==> src/rtl/spin_pkg.sv <==
// Shared constants and types for the POV display line path.
package spin_pkg;
  localparam int LINES      = 256;
  localparam int FIFO_LINES = 4;
  localparam int FIFO_DEPTH = 8;
  localparam int LEDS       = 16;
  localparam int PERIOD_W   = 24;
  localparam int LOG2_LINES = $clog2(LINES);

  typedef enum logic [1:0] {
    IDLE = 2'd0,
    ARM  = 2'd1,
    RUN  = 2'd2
  } sched_state_t;

  typedef logic [LOG2_LINES-1:0] line_idx_t;
  typedef logic [PERIOD_W-1:0]   period_t;
endpackage

==> src/rtl/line_scheduler_period_meter.sv <==
// Opto synchronizer, frame tick, revolution counter and slot length capture.
// With LINE_SCHED_STATS_EN the captured period is also exported.
module period_meter #(
  parameter int LINES    = spin_pkg::LINES,
  parameter int PERIOD_W = spin_pkg::PERIOD_W
) (
  input  logic                clk_i,
  input  logic                global_rst,
  input  logic                frame_opto_i,
  output logic                frame_tick_o,
  output logic [PERIOD_W-1:0] slot_len_o,
`ifdef LINE_SCHED_STATS_EN
  output logic [PERIOD_W-1:0] period_o,
`endif
  output logic                timeout_o
);
  localparam int LOG2 = $clog2(LINES);
  localparam logic [PERIOD_W-1:0] CNT_MAX = {PERIOD_W{1'b1}};

  logic [2:0]          sync_q, sync_d;
  logic                tick_q, tick_d;
  logic [PERIOD_W-1:0] rev_cnt_q, rev_cnt_d;
  logic [PERIOD_W-1:0] slot_len_q, slot_len_d;
`ifdef LINE_SCHED_STATS_EN
  logic [PERIOD_W-1:0] period_q, period_d;
`endif

  // Next-state: sync chain, edge detect, saturating revolution count and capture.
  // The counter restarts at 1 so the captured value equals the tick-to-tick interval.
  always_comb begin
    sync_d     = {sync_q[1:0], frame_opto_i};
    tick_d     = sync_q[1] & ~sync_q[2];
    slot_len_d = slot_len_q;
`ifdef LINE_SCHED_STATS_EN
    period_d   = period_q;
`endif
    if (tick_q) begin
      rev_cnt_d  = PERIOD_W'(1);
      slot_len_d = rev_cnt_q >> LOG2;
`ifdef LINE_SCHED_STATS_EN
      period_d   = rev_cnt_q;
`endif
    end else if (rev_cnt_q != CNT_MAX) begin
      rev_cnt_d = rev_cnt_q + PERIOD_W'(1);
    end else begin
      rev_cnt_d = rev_cnt_q;
    end
  end

  // State registers.
  always_ff @(posedge clk_i) begin
    if (global_rst) begin
      sync_q     <= 3'b000;
      tick_q     <= 1'b0;
      rev_cnt_q  <= '0;
      slot_len_q <= '0;
`ifdef LINE_SCHED_STATS_EN
      period_q   <= '0;
`endif
    end else begin
      sync_q     <= sync_d;
      tick_q     <= tick_d;
      rev_cnt_q  <= rev_cnt_d;
      slot_len_q <= slot_len_d;
`ifdef LINE_SCHED_STATS_EN
      period_q   <= period_d;
`endif
    end
  end

  // On the tick cycle the freshly measured slot length is forwarded directly.
  assign slot_len_o   = tick_q ? (rev_cnt_q >> LOG2) : slot_len_q;
  assign frame_tick_o = tick_q;
  assign timeout_o    = (rev_cnt_q == CNT_MAX);
`ifdef LINE_SCHED_STATS_EN
  assign period_o     = period_q;
`endif
endmodule

==> src/rtl/line_scheduler.sv <==
// Per-revolution line slot sequencer and Pi write flow control.
// Optional LINE_SCHED_STATS_EN adds underrun/late counters and the measured period.
module line_scheduler import spin_pkg::*; #(
  parameter int LINES      = spin_pkg::LINES,
  parameter int FIFO_LINES = spin_pkg::FIFO_LINES,
  parameter int FIFO_DEPTH = spin_pkg::FIFO_DEPTH,
  parameter int PERIOD_W   = spin_pkg::PERIOD_W
) (
  input  logic                             clk_i,
  input  logic                             global_rst,
  input  logic                             frame_opto_i,
  input  logic                             line_wr_i,
  input  logic [$clog2(FIFO_DEPTH+1)-1:0]  fifo_level_i,
  input  logic                             tlc_busy_i,
  output logic                             line_go_o,
  output logic [$clog2(LINES)-1:0]         line_idx_o,
  output logic                             blank_o,
  output logic                             fifo_flush_o,
  output logic                             frame_rst_o_pi,
`ifdef LINE_SCHED_STATS_EN
  output logic [15:0]                      underrun_cnt_o,
  output logic [15:0]                      late_cnt_o,
  output logic [PERIOD_W-1:0]              period_o,
`endif
  output logic                             busy_o_pi
);
  localparam int IDX_W = $clog2(LINES);
  localparam int LVL_W = $clog2(FIFO_DEPTH+1);
  localparam int LW_W  = $clog2(LINES+1);
  localparam logic [IDX_W-1:0] LAST_IDX = IDX_W'(LINES-1);
  localparam logic [LW_W-1:0]  LW_FULL  = LW_W'(LINES);
  localparam logic [LVL_W-1:0] LVL_HI   = LVL_W'(FIFO_DEPTH-FIFO_LINES);

  logic                frame_tick, timeout;
  logic [PERIOD_W-1:0] slot_len, slot_reload;
  logic                fifo_empty;
  sched_state_t        state_q, state_d;
  logic [PERIOD_W-1:0] slot_timer_q, slot_timer_d;
  logic [IDX_W-1:0]    line_idx_q, line_idx_d;
  logic [LW_W-1:0]     lines_written_q, lines_written_d;
  logic decide_q, decide_d, line_go_q, line_go_d, flush_q, flush_d;
  logic frame_rst_q, frame_rst_d, busy_q, busy_d, blank_q, blank_d;

`ifdef LINE_SCHED_STATS_EN
  period_meter #(.LINES(LINES), .PERIOD_W(PERIOD_W)) u_meter (
    .clk_i(clk_i), .global_rst(global_rst), .frame_opto_i(frame_opto_i),
    .frame_tick_o(frame_tick), .slot_len_o(slot_len), .period_o(period_o),
    .timeout_o(timeout)
  );
`else
  period_meter #(.LINES(LINES), .PERIOD_W(PERIOD_W)) u_meter (
    .clk_i(clk_i), .global_rst(global_rst), .frame_opto_i(frame_opto_i),
    .frame_tick_o(frame_tick), .slot_len_o(slot_len), .timeout_o(timeout)
  );
`endif

  // A zero slot length is stretched to one cycle so the sequence never stalls.
  assign slot_reload = ((slot_len == '0) ? PERIOD_W'(1) : slot_len) - PERIOD_W'(1);
  // Slot 0 right after a flush must not consume a line that is being discarded.
  assign fifo_empty  = (fifo_level_i == '0) | flush_q;

  // Next-state: FSM, slot sequencing, line_go decision and Pi handshake.
  always_comb begin
    state_d      = state_q;
    slot_timer_d = slot_timer_q;
    line_idx_d   = line_idx_q;
    decide_d     = 1'b0;
    case (state_q)
      IDLE:    state_d = frame_tick ? ARM : IDLE;
      ARM:     state_d = frame_tick ? RUN : ARM;
      RUN: begin
        if (frame_tick) state_d = RUN;
        else if (timeout) state_d = IDLE;
        else state_d = RUN;
      end
      default: state_d = IDLE;
    endcase

    if (frame_tick && (state_q != IDLE)) begin
      slot_timer_d = slot_reload;
      line_idx_d   = '0;
      decide_d     = 1'b1;
    end else if ((state_q == RUN) && (state_d == RUN)) begin
      if (slot_timer_q != '0) begin
        slot_timer_d = slot_timer_q - PERIOD_W'(1);
      end else if (line_idx_q != LAST_IDX) begin
        slot_timer_d = slot_reload;
        line_idx_d   = line_idx_q + IDX_W'(1);
        decide_d     = 1'b1;
      end else begin
        slot_timer_d = slot_timer_q;
      end
    end else begin
      slot_timer_d = slot_timer_q;
    end

    line_go_d = decide_q & ~fifo_empty & ~tlc_busy_i;
    flush_d   = frame_tick & (state_q == RUN) & (fifo_level_i != '0);

    if (frame_tick) frame_rst_d = 1'b1;
    else if (line_wr_i) frame_rst_d = 1'b0;
    else frame_rst_d = frame_rst_q;

    if (frame_tick) lines_written_d = '0;
    else if (line_wr_i && (lines_written_q != LW_FULL)) lines_written_d = lines_written_q + LW_W'(1);
    else lines_written_d = lines_written_q;

    busy_d  = (state_q != RUN) | (lines_written_q == LW_FULL) | (fifo_level_i > LVL_HI);
    blank_d = (state_d != RUN);
  end

  // State and output registers.
  always_ff @(posedge clk_i) begin
    if (global_rst) begin
      state_q         <= IDLE;
      slot_timer_q    <= '0;
      line_idx_q      <= '0;
      lines_written_q <= '0;
      decide_q        <= 1'b0;
      line_go_q       <= 1'b0;
      flush_q         <= 1'b0;
      frame_rst_q     <= 1'b0;
      busy_q          <= 1'b1;
      blank_q         <= 1'b1;
    end else begin
      state_q         <= state_d;
      slot_timer_q    <= slot_timer_d;
      line_idx_q      <= line_idx_d;
      lines_written_q <= lines_written_d;
      decide_q        <= decide_d;
      line_go_q       <= line_go_d;
      flush_q         <= flush_d;
      frame_rst_q     <= frame_rst_d;
      busy_q          <= busy_d;
      blank_q         <= blank_d;
    end
  end

`ifdef LINE_SCHED_STATS_EN
  logic [15:0] underrun_cnt_q, underrun_cnt_d, late_cnt_q, late_cnt_d;

  // Saturating decision-event counters; only global_rst clears them.
  always_comb begin
    if (decide_q && fifo_empty && (underrun_cnt_q != 16'hFFFF)) underrun_cnt_d = underrun_cnt_q + 16'd1;
    else underrun_cnt_d = underrun_cnt_q;
    if (decide_q && !fifo_empty && tlc_busy_i && (late_cnt_q != 16'hFFFF)) late_cnt_d = late_cnt_q + 16'd1;
    else late_cnt_d = late_cnt_q;
  end

  // Counter registers.
  always_ff @(posedge clk_i) begin
    if (global_rst) begin
      underrun_cnt_q <= 16'd0;
      late_cnt_q     <= 16'd0;
    end else begin
      underrun_cnt_q <= underrun_cnt_d;
      late_cnt_q     <= late_cnt_d;
    end
  end

  assign underrun_cnt_o = underrun_cnt_q;
  assign late_cnt_o     = late_cnt_q;
`endif

  assign line_go_o      = line_go_q;
  assign line_idx_o     = line_idx_q;
  assign blank_o        = blank_q;
  assign fifo_flush_o   = flush_q;
  assign frame_rst_o_pi = frame_rst_q;
  assign busy_o_pi      = busy_q;
endmodule

==> config.mk <==
export PLATFORM = ihp-sg13g2
export DESIGN_NAME = line_scheduler
export DESIGN_NICKNAME = d
export VERILOG_FILES = /design/src/rtl/spin_pkg.sv /design/src/rtl/line_scheduler_period_meter.sv /design/src/rtl/line_scheduler.sv
export SDC_FILE = /design/constraint.sdc
export NUM_CORES = 1
export LEC_CHECK = 0
export ABC_AREA = 1
export CAP_MARGIN = 30
export CORE_UTILIZATION = 53
export CTS_CLUSTER_DIAMETER = 60
export CTS_CLUSTER_SIZE = 6
export DETAILED_ROUTE_END_ITERATION = 8
export DONT_BUFFER_PORTS = 1
export PLACE_DENSITY = 0.84
export REMOVE_ABC_BUFFERS = 1
export SLEW_MARGIN = 5
export SYNTH_ARGS = -nofsm -noshare
export SYNTH_HDL_FRONTEND = slang
export SYNTH_SLANG_ARGS = --single-unit
==> constraint.sdc <==
create_clock -name clk_i -period 2.2 [get_ports clk_i]
set_input_delay 0 -clock clk_i [delete_from_list [all_inputs] [get_ports clk_i]]
set_output_delay 0 -clock clk_i [all_outputs]
set_load 0.02 [all_outputs]
# Word level (Yosys, flattened, before mapping)
# Cells that the tools add are included.
[classes]
n_lt_le_gt_ge = 1
eq_ne = 10
bitwise_logic = 12
n_addsub = 5
n_reduce_logical = 17
mux = 19
[op_table]
columns = ["operator", "n"]
rows = [
  ["$mux W24", 6],
  ["$sub A24 B1 Y24 const B", 2],
  ["$add A24 B1 Y24 const B", 1],
  ["$eq A24 B24 Y1 const B", 1],
  ["$logic_not A24 Y1", 1],
  ["$ne A24 B24 Y1 const B", 1],
  ["$reduce_bool A24 Y1", 1],
  ["$add A9 B1 Y9 const B", 1],
  ["$eq A9 B9 Y1 const B", 1],
  ["$mux W1", 9],
  ["$ne A9 B9 Y1 const B", 1],
  ["$add A8 B1 Y8 const B", 1],
  ["$ne A8 B8 Y1 const B", 1],
  ["$reduce_bool A2 Y1", 4],
  ["$mux W2", 3],
  ["$pmux W2 S3", 1],
  ["$and A1 B1 Y1", 5],
  ["$eq A2 B2 Y1 const B", 2],
  ["$gt A4 B3 Y1 const B", 1],
  ["$logic_not A4 Y1", 1],
  ["$ne A2 B2 Y1 const B", 2],
  ["$not A1 Y1", 4],
  ["$reduce_bool A4 Y1", 1],
  ["$reduce_or A2 Y1", 2],
  ["other kinds (7)", 11],
]
[totals]
input_bits = 9
output_inout_bits = 13
register_bits = 101

# Logic depth before layout (Yosys ltp)
[logic_depth]
ltp_word = 8
depth_mapped = 21
ltp_nobuf = 20

# By module
# A second synthesis with hierarchy kept.
[unflattened]
hier_cells = 736
hier_area_um2 = 10280.4
[by_module_without_submodules]
columns = ["module", "area_each_um2", "seq_area_each_um2", "n_inst", "cells_each"]
rows = [
  ["line_scheduler", 5826.0, 2400.5, 1, 443],
  ["period_meter", 4454.4, 2547.4, 1, 293],
]

# Least setup slack after synthesis
# OpenSTA, ideal clock, no wires.
[synth_path]
path_kind = "register to register"
startpoint = "register slot_timer_q[0]"
endpoint = "register line_idx_q[5], in the netlist line_idx_o[5]"
arrival_time_ns = 2.218
setup_slack_ns = -0.139
setup_time_ns = 0.121
stages_incl_launch_ff = 17
n_path_buf = 1
required_ns = 2.079
path_cell_list = "dfrbpq_1 nor2_2 nand4_1 nor3_2 nand4_1 nor3_2 nand4_1 nor3_2 nand3_1 nor2_1 nand3_1 buf_4 nor3_2 inv_4 nor2_2 nor2_1 nor2b_1"
[synth_between]
elab_chain_len = 3
[synth_rtl]
columns = ["item", "line_no", "rtl"]
rows = [
  ["from (decl)", "line_scheduler.sv:38", "logic [PERIOD_W-1:0] slot_timer_q, slot_timer_d;"],
  ["from (signal assigned)", "line_scheduler.sv:127", "slot_timer_q <= slot_timer_d;"],
  ["$reduce_bool A24 Y1", "line_scheduler.sv:84", "if (slot_timer_q != '0) begin"],
  ["$not A1 Y1 (no line)", "n/a", ""],
  ["$reduce_and A3 Y1 (no line)", "n/a", ""],
  ["to (signal assigned)", "line_scheduler.sv:128", "line_idx_q <= line_idx_d;"],
  ["to (decl)", "line_scheduler.sv:39", "logic [IDX_W-1:0] line_idx_q, line_idx_d;"],
]
# Every way passes these cells.
# A chain may end at the register's enable or synchronous reset.

# Final worst setup path
[layout_path]
startpoint = "register slot_timer_q[1]"
endpoint = "register slot_timer_q[5]"
[layout_between]
elab_chain_len = 4
elab_cells_between_ends = 7
cone_classes = "add/sub: 1; mux: 3; reduce/logical: 3"
[layout_rtl]
columns = ["item", "line_no", "rtl"]
rows = [
  ["$sub A24 B1 Y24 / $reduce_bool A24 Y1 (equally long branches)", "line_scheduler.sv:85, line_scheduler.sv:84", ""],
  ["$mux W24", "line_scheduler.sv:84", ""],
  ["$mux W24", "line_scheduler.sv:83", "end else if ((state_q == RUN) && (state_d == RUN)) begin"],
  ["$mux W24", "line_scheduler.sv:79", "if (frame_tick && (state_q != IDLE)) begin"],
]
# Several ways; a longest one is shown, not always the timed one. The select of a mux whose other input is x is not followed.

==> results.json <==
{
  "status": "finished, violations left",
  "failed_checks": "max-fanout violations, negative setup slack",
  "rsz0062_at_grt": "true",
  "grt_pass1_vias": 4778,
  "core_area_sq_um": 18040,
  "first_iter_violations": 333,
  "tapCellCount": 0,
  "syn_area_per_cell_sq_um": 14.03,
  "ys_warn_count": 1,
  "fp.dieW_um": 172.0,
  "clock_latency_ns": 0.34,
  "metal3_usage": 0.1105,
  "tns_ns": -4.083,
  "yosysSeqAreaShare": 0.4974,
  "antenna_left": 0,
  "synth_top_area_frac": 0.4974,
  "viasPerCell": 5.661,
  "drc_errors": 0,
  "die-area_sq_um": 29580,
  "dr.pass1.iters": 5,
  "htreeDepth": 4,
  "power.ir.vdd_worst_mv": 2.895,
  "grt_pass1_wl_um": 28810,
  "synthesis.instances": 709,
  "swShare": 0.1879,
  "diodes": 0,
  "grt_usage": 0.08243,
  "powerDensity_nw_per_um2": 323.9,
  "critPathLaunchType": "register",
  "synth.area.top_cells": "dfrbpq_1, nor2_1, nand2_1",
  "cp.arrival_ns": 2.58,
  "reg2reg_depth": 16,
  "critPathKind": "register to register",
  "grt.busiest_layer": "Metal2",
  "synth_top_cell_by_area": "dfrbpq_1",
  "hp-start": "frame_opto_i",
  "synth_flop_cell": "dfrbpq_1",
  "grt.overflow.total": 0,
  "switching_power_uw": 750.1,
  "leakagePower_uw": 0.4375,
  "cts.path.max_buffers": 2,
  "dr_total_vias": 5248,
  "metal4_usage": 0.002147,
  "layout_setup_ws_ns": -0.1676,
  "hold_end": "u_meter.sync_q[0]",
  "hold_viol": 0,
  "clock-sinks": 101,
  "clk_pin_slew_worst_paths_ns": 0.04,
  "cts_root_buf": "buf_4",
  "io_buffers": 0,
  "routed_wl_um": 18780,
  "holdPathStages": 2,
  "reg2reg_to": "slot_timer_q[5]",
  "min_period_over_period": 1.076,
  "antenna_found_initial": 0,
  "synth-seq-cells": 101,
  "syn-cell-area_sq_um": 9947,
  "worstPathRequired_ns": 2.41,
  "wl_per_cell_um": 20.26,
  "r2r_slack_ns": -0.17,
  "pwr-share-comb": 0.113,
  "cts_tree": "built",
  "initial_core_util": 0.5515,
  "cp_max_fo": 7,
  "synthToLayoutAreaGrowth_pct": 23.91,
  "p_seq_frac": 0.629,
  "fmax_mhz": 422.4,
  "drive_gt1_frac": 0.1294,
  "io_pins": 22,
  "die_h_um": 172.0,
  "drv_fanout": 1,
  "cts_made_buffers": 17,
  "cp-end-kind": "register",
  "internal_power_uw": 3242,
  "pwr-share-clk": 0.258,
  "fin_skew_ns": 0.006932,
  "power_uw": 3992,
  "drv_cap": 0,
  "final_nets": 927,
  "ys_types": 30,
  "worst_slew_pin_slew_ns": 0.2955,
  "period_needed_ns": 2.368,
  "grt.metal2_usage": 0.2305,
  "hold_class": "input pin to register",
  "setup_viol": 33,
  "reg2reg_from": "slot_timer_q[1]",
  "grt_max_degree": 36,
  "slew_viol_final": 0,
  "rows": 35,
  "globalplace.congestion": 0.4945,
  "place_hpwl_um": 12830,
  "slew_headroom": 0.8822
}
-- stage by stage --
step | std cells | instance area (sq um) | setup slack, ns | utilization | hold slack, ns
after CTS | 890 | 11620 | -0.003404 | 0.6441 | 0.1050
after global routing | 927 | 12330 | -0.3250 | 0.6834 | 0.1090
after floorplan | 785 | 10460 | -0.3109 | - | 0.05272
final | 927 | 12330 | -0.1676 | 0.6834 | 0.1372
after global placement | 836 | 10850 | 0.06053 | 0.6017 | 0.08148
after detailed placement | 836 | 10850 | -0.02846 | 0.6017 | 0.08032
-- worst max-delay path by stage --
stage,from,slack [ns],to,cells after the start
detailed placement,slot_timer_q[0],-0.03,line_idx_o[5],15
CTS,slot_timer_q[0],-0.003,slot_timer_q[13],16
floorplan,slot_timer_q[0],-0.31,slot_timer_q[0],15
finish,slot_timer_q[1],-0.17,slot_timer_q[5],16
global placement,u_meter.rev_cnt_q[10],0.06,slot_timer_q[13],16
global route,slot_timer_q[1],-0.32,slot_timer_q[7],17
-- layout make-up --
type                       count  area (sq um)
fill                         812          5710
sequential                   101          4959
multi-input combinational    496          4507
timing repair buffer         114          1167
tie                          101         733.0
inverter                      87         508.0
clock buffer                  17         391.9
clock inverter                11         59.88
-- power groups by stage --
stage / sequential [uW] / combinational [uW] / clock [uW]
after floorplan: 2540 / 250 / 0
after global placement: 2540 / 333 / 0
after detailed placement: 2540 / 343 / 0
after CTS: 2510 / 364 / 1050
after global routing: 2510 / 495 / 1120
final: 2510 / 452 / 1030
-- cells in the final DEF, fill, tap and decap left out, drive strengths merged, types with 8 or more instances in the layout --
| master | count |
|---|---|
| tiehi | 101 |
| nor3 | 35 |
| nand2b | 8 |
| nor2b | 18 |
| buf | 122 |
| dfrbpq | 101 |
| a21oi | 41 |
| xnor2 | 17 |
| o21ai | 41 |
| nand3 | 38 |
| nand2 | 127 |
| nor2 | 135 |
| dlygate4sd3 | 9 |
| inv | 98 |
-- kinds of logic after synthesis --
logic type | after synthesis | synth area share
buf+inv | 111 | 0.06950
simple gates | 384 | 0.3154
flops | 101 | 0.4974
other cells | 1 | 0.0007297
xor+xnor | 23 | 0.03356
compound gates | 89 | 0.08336
-- timing repair --
| action | 4_1_cts | 5_1_grt |
|---|---|---|
| setup buffers | 17 | 34 |
| endpoints found under the hold margin | 51 | 0 |
| hold buffers | 9 | 0 |
| gates resized for setup | 4 | 93 |
| endpoints found under the setup margin | 15 | 47 |
| pin swaps | 3 | 48 |
-- worst max-delay path: stages, from the launching register on --
cell and delay, ns:
dfrbpq_2 0.20, nor2_2 0.07, nand4_1 0.16, nor3_2 0.13, nand4_1 0.18, nor3_2 0.15
nand4_1 0.19, nor3_2 0.14, nand3_1 0.20, nor3_2 0.16, nand3_1 0.17, nand2_2 0.08
nand2_2 0.13, inv_4 0.10, buf_16 0.10, nor2_2 0.03, nor2_2 0.05
-- flip-flops by register name (all words and copies together) (netlist names) --
| register | count |
|---|---|
| slot_timer_q | 24 |
| decide_q | 1 |
| blank_o | 1 |
| u_meter.rev_cnt_q | 24 |
| u_meter.sync_q | 3 |
| u_meter.slot_len_q | 24 |
| line_go_o | 1 |
| lines_written_q | 9 |
| state_q | 2 |
| u_meter.frame_tick_o | 1 |
| frame_rst_o_pi | 1 |
| line_idx_o | 8 |
| fifo_flush_o | 1 |
| busy_o_pi | 1 |
-- metal layers --
metal | wire, um | vias up
Metal1 | - | 2667
Metal2 | 10660 | 2339
Metal3 | 6834 | 237
Metal4 | 1267 | 5
Metal5 | 21 | -
-- synthesized netlist by cell type (2+ instances only) --
cell type and number:
nor3_2 5, nand3b_1 4, o21ai_1 41, a22oi_1 2, nand2_1 120, nor2_2 6, nand2_2 7, nor2_1 129
dfrbpq_1 101, nand3_1 38, inv_1 85, a21oi_1 41, a21o_1 5, and2_1 5, buf_2 3, nand2b_1 8
nor3_1 30, xor2_1 6, nor4_1 6, buf_1 18, xnor2_1 17, nor2b_1 18, buf_4 2, nand4_1 6
Note: power is estimated with default switching activity, not from simulation.
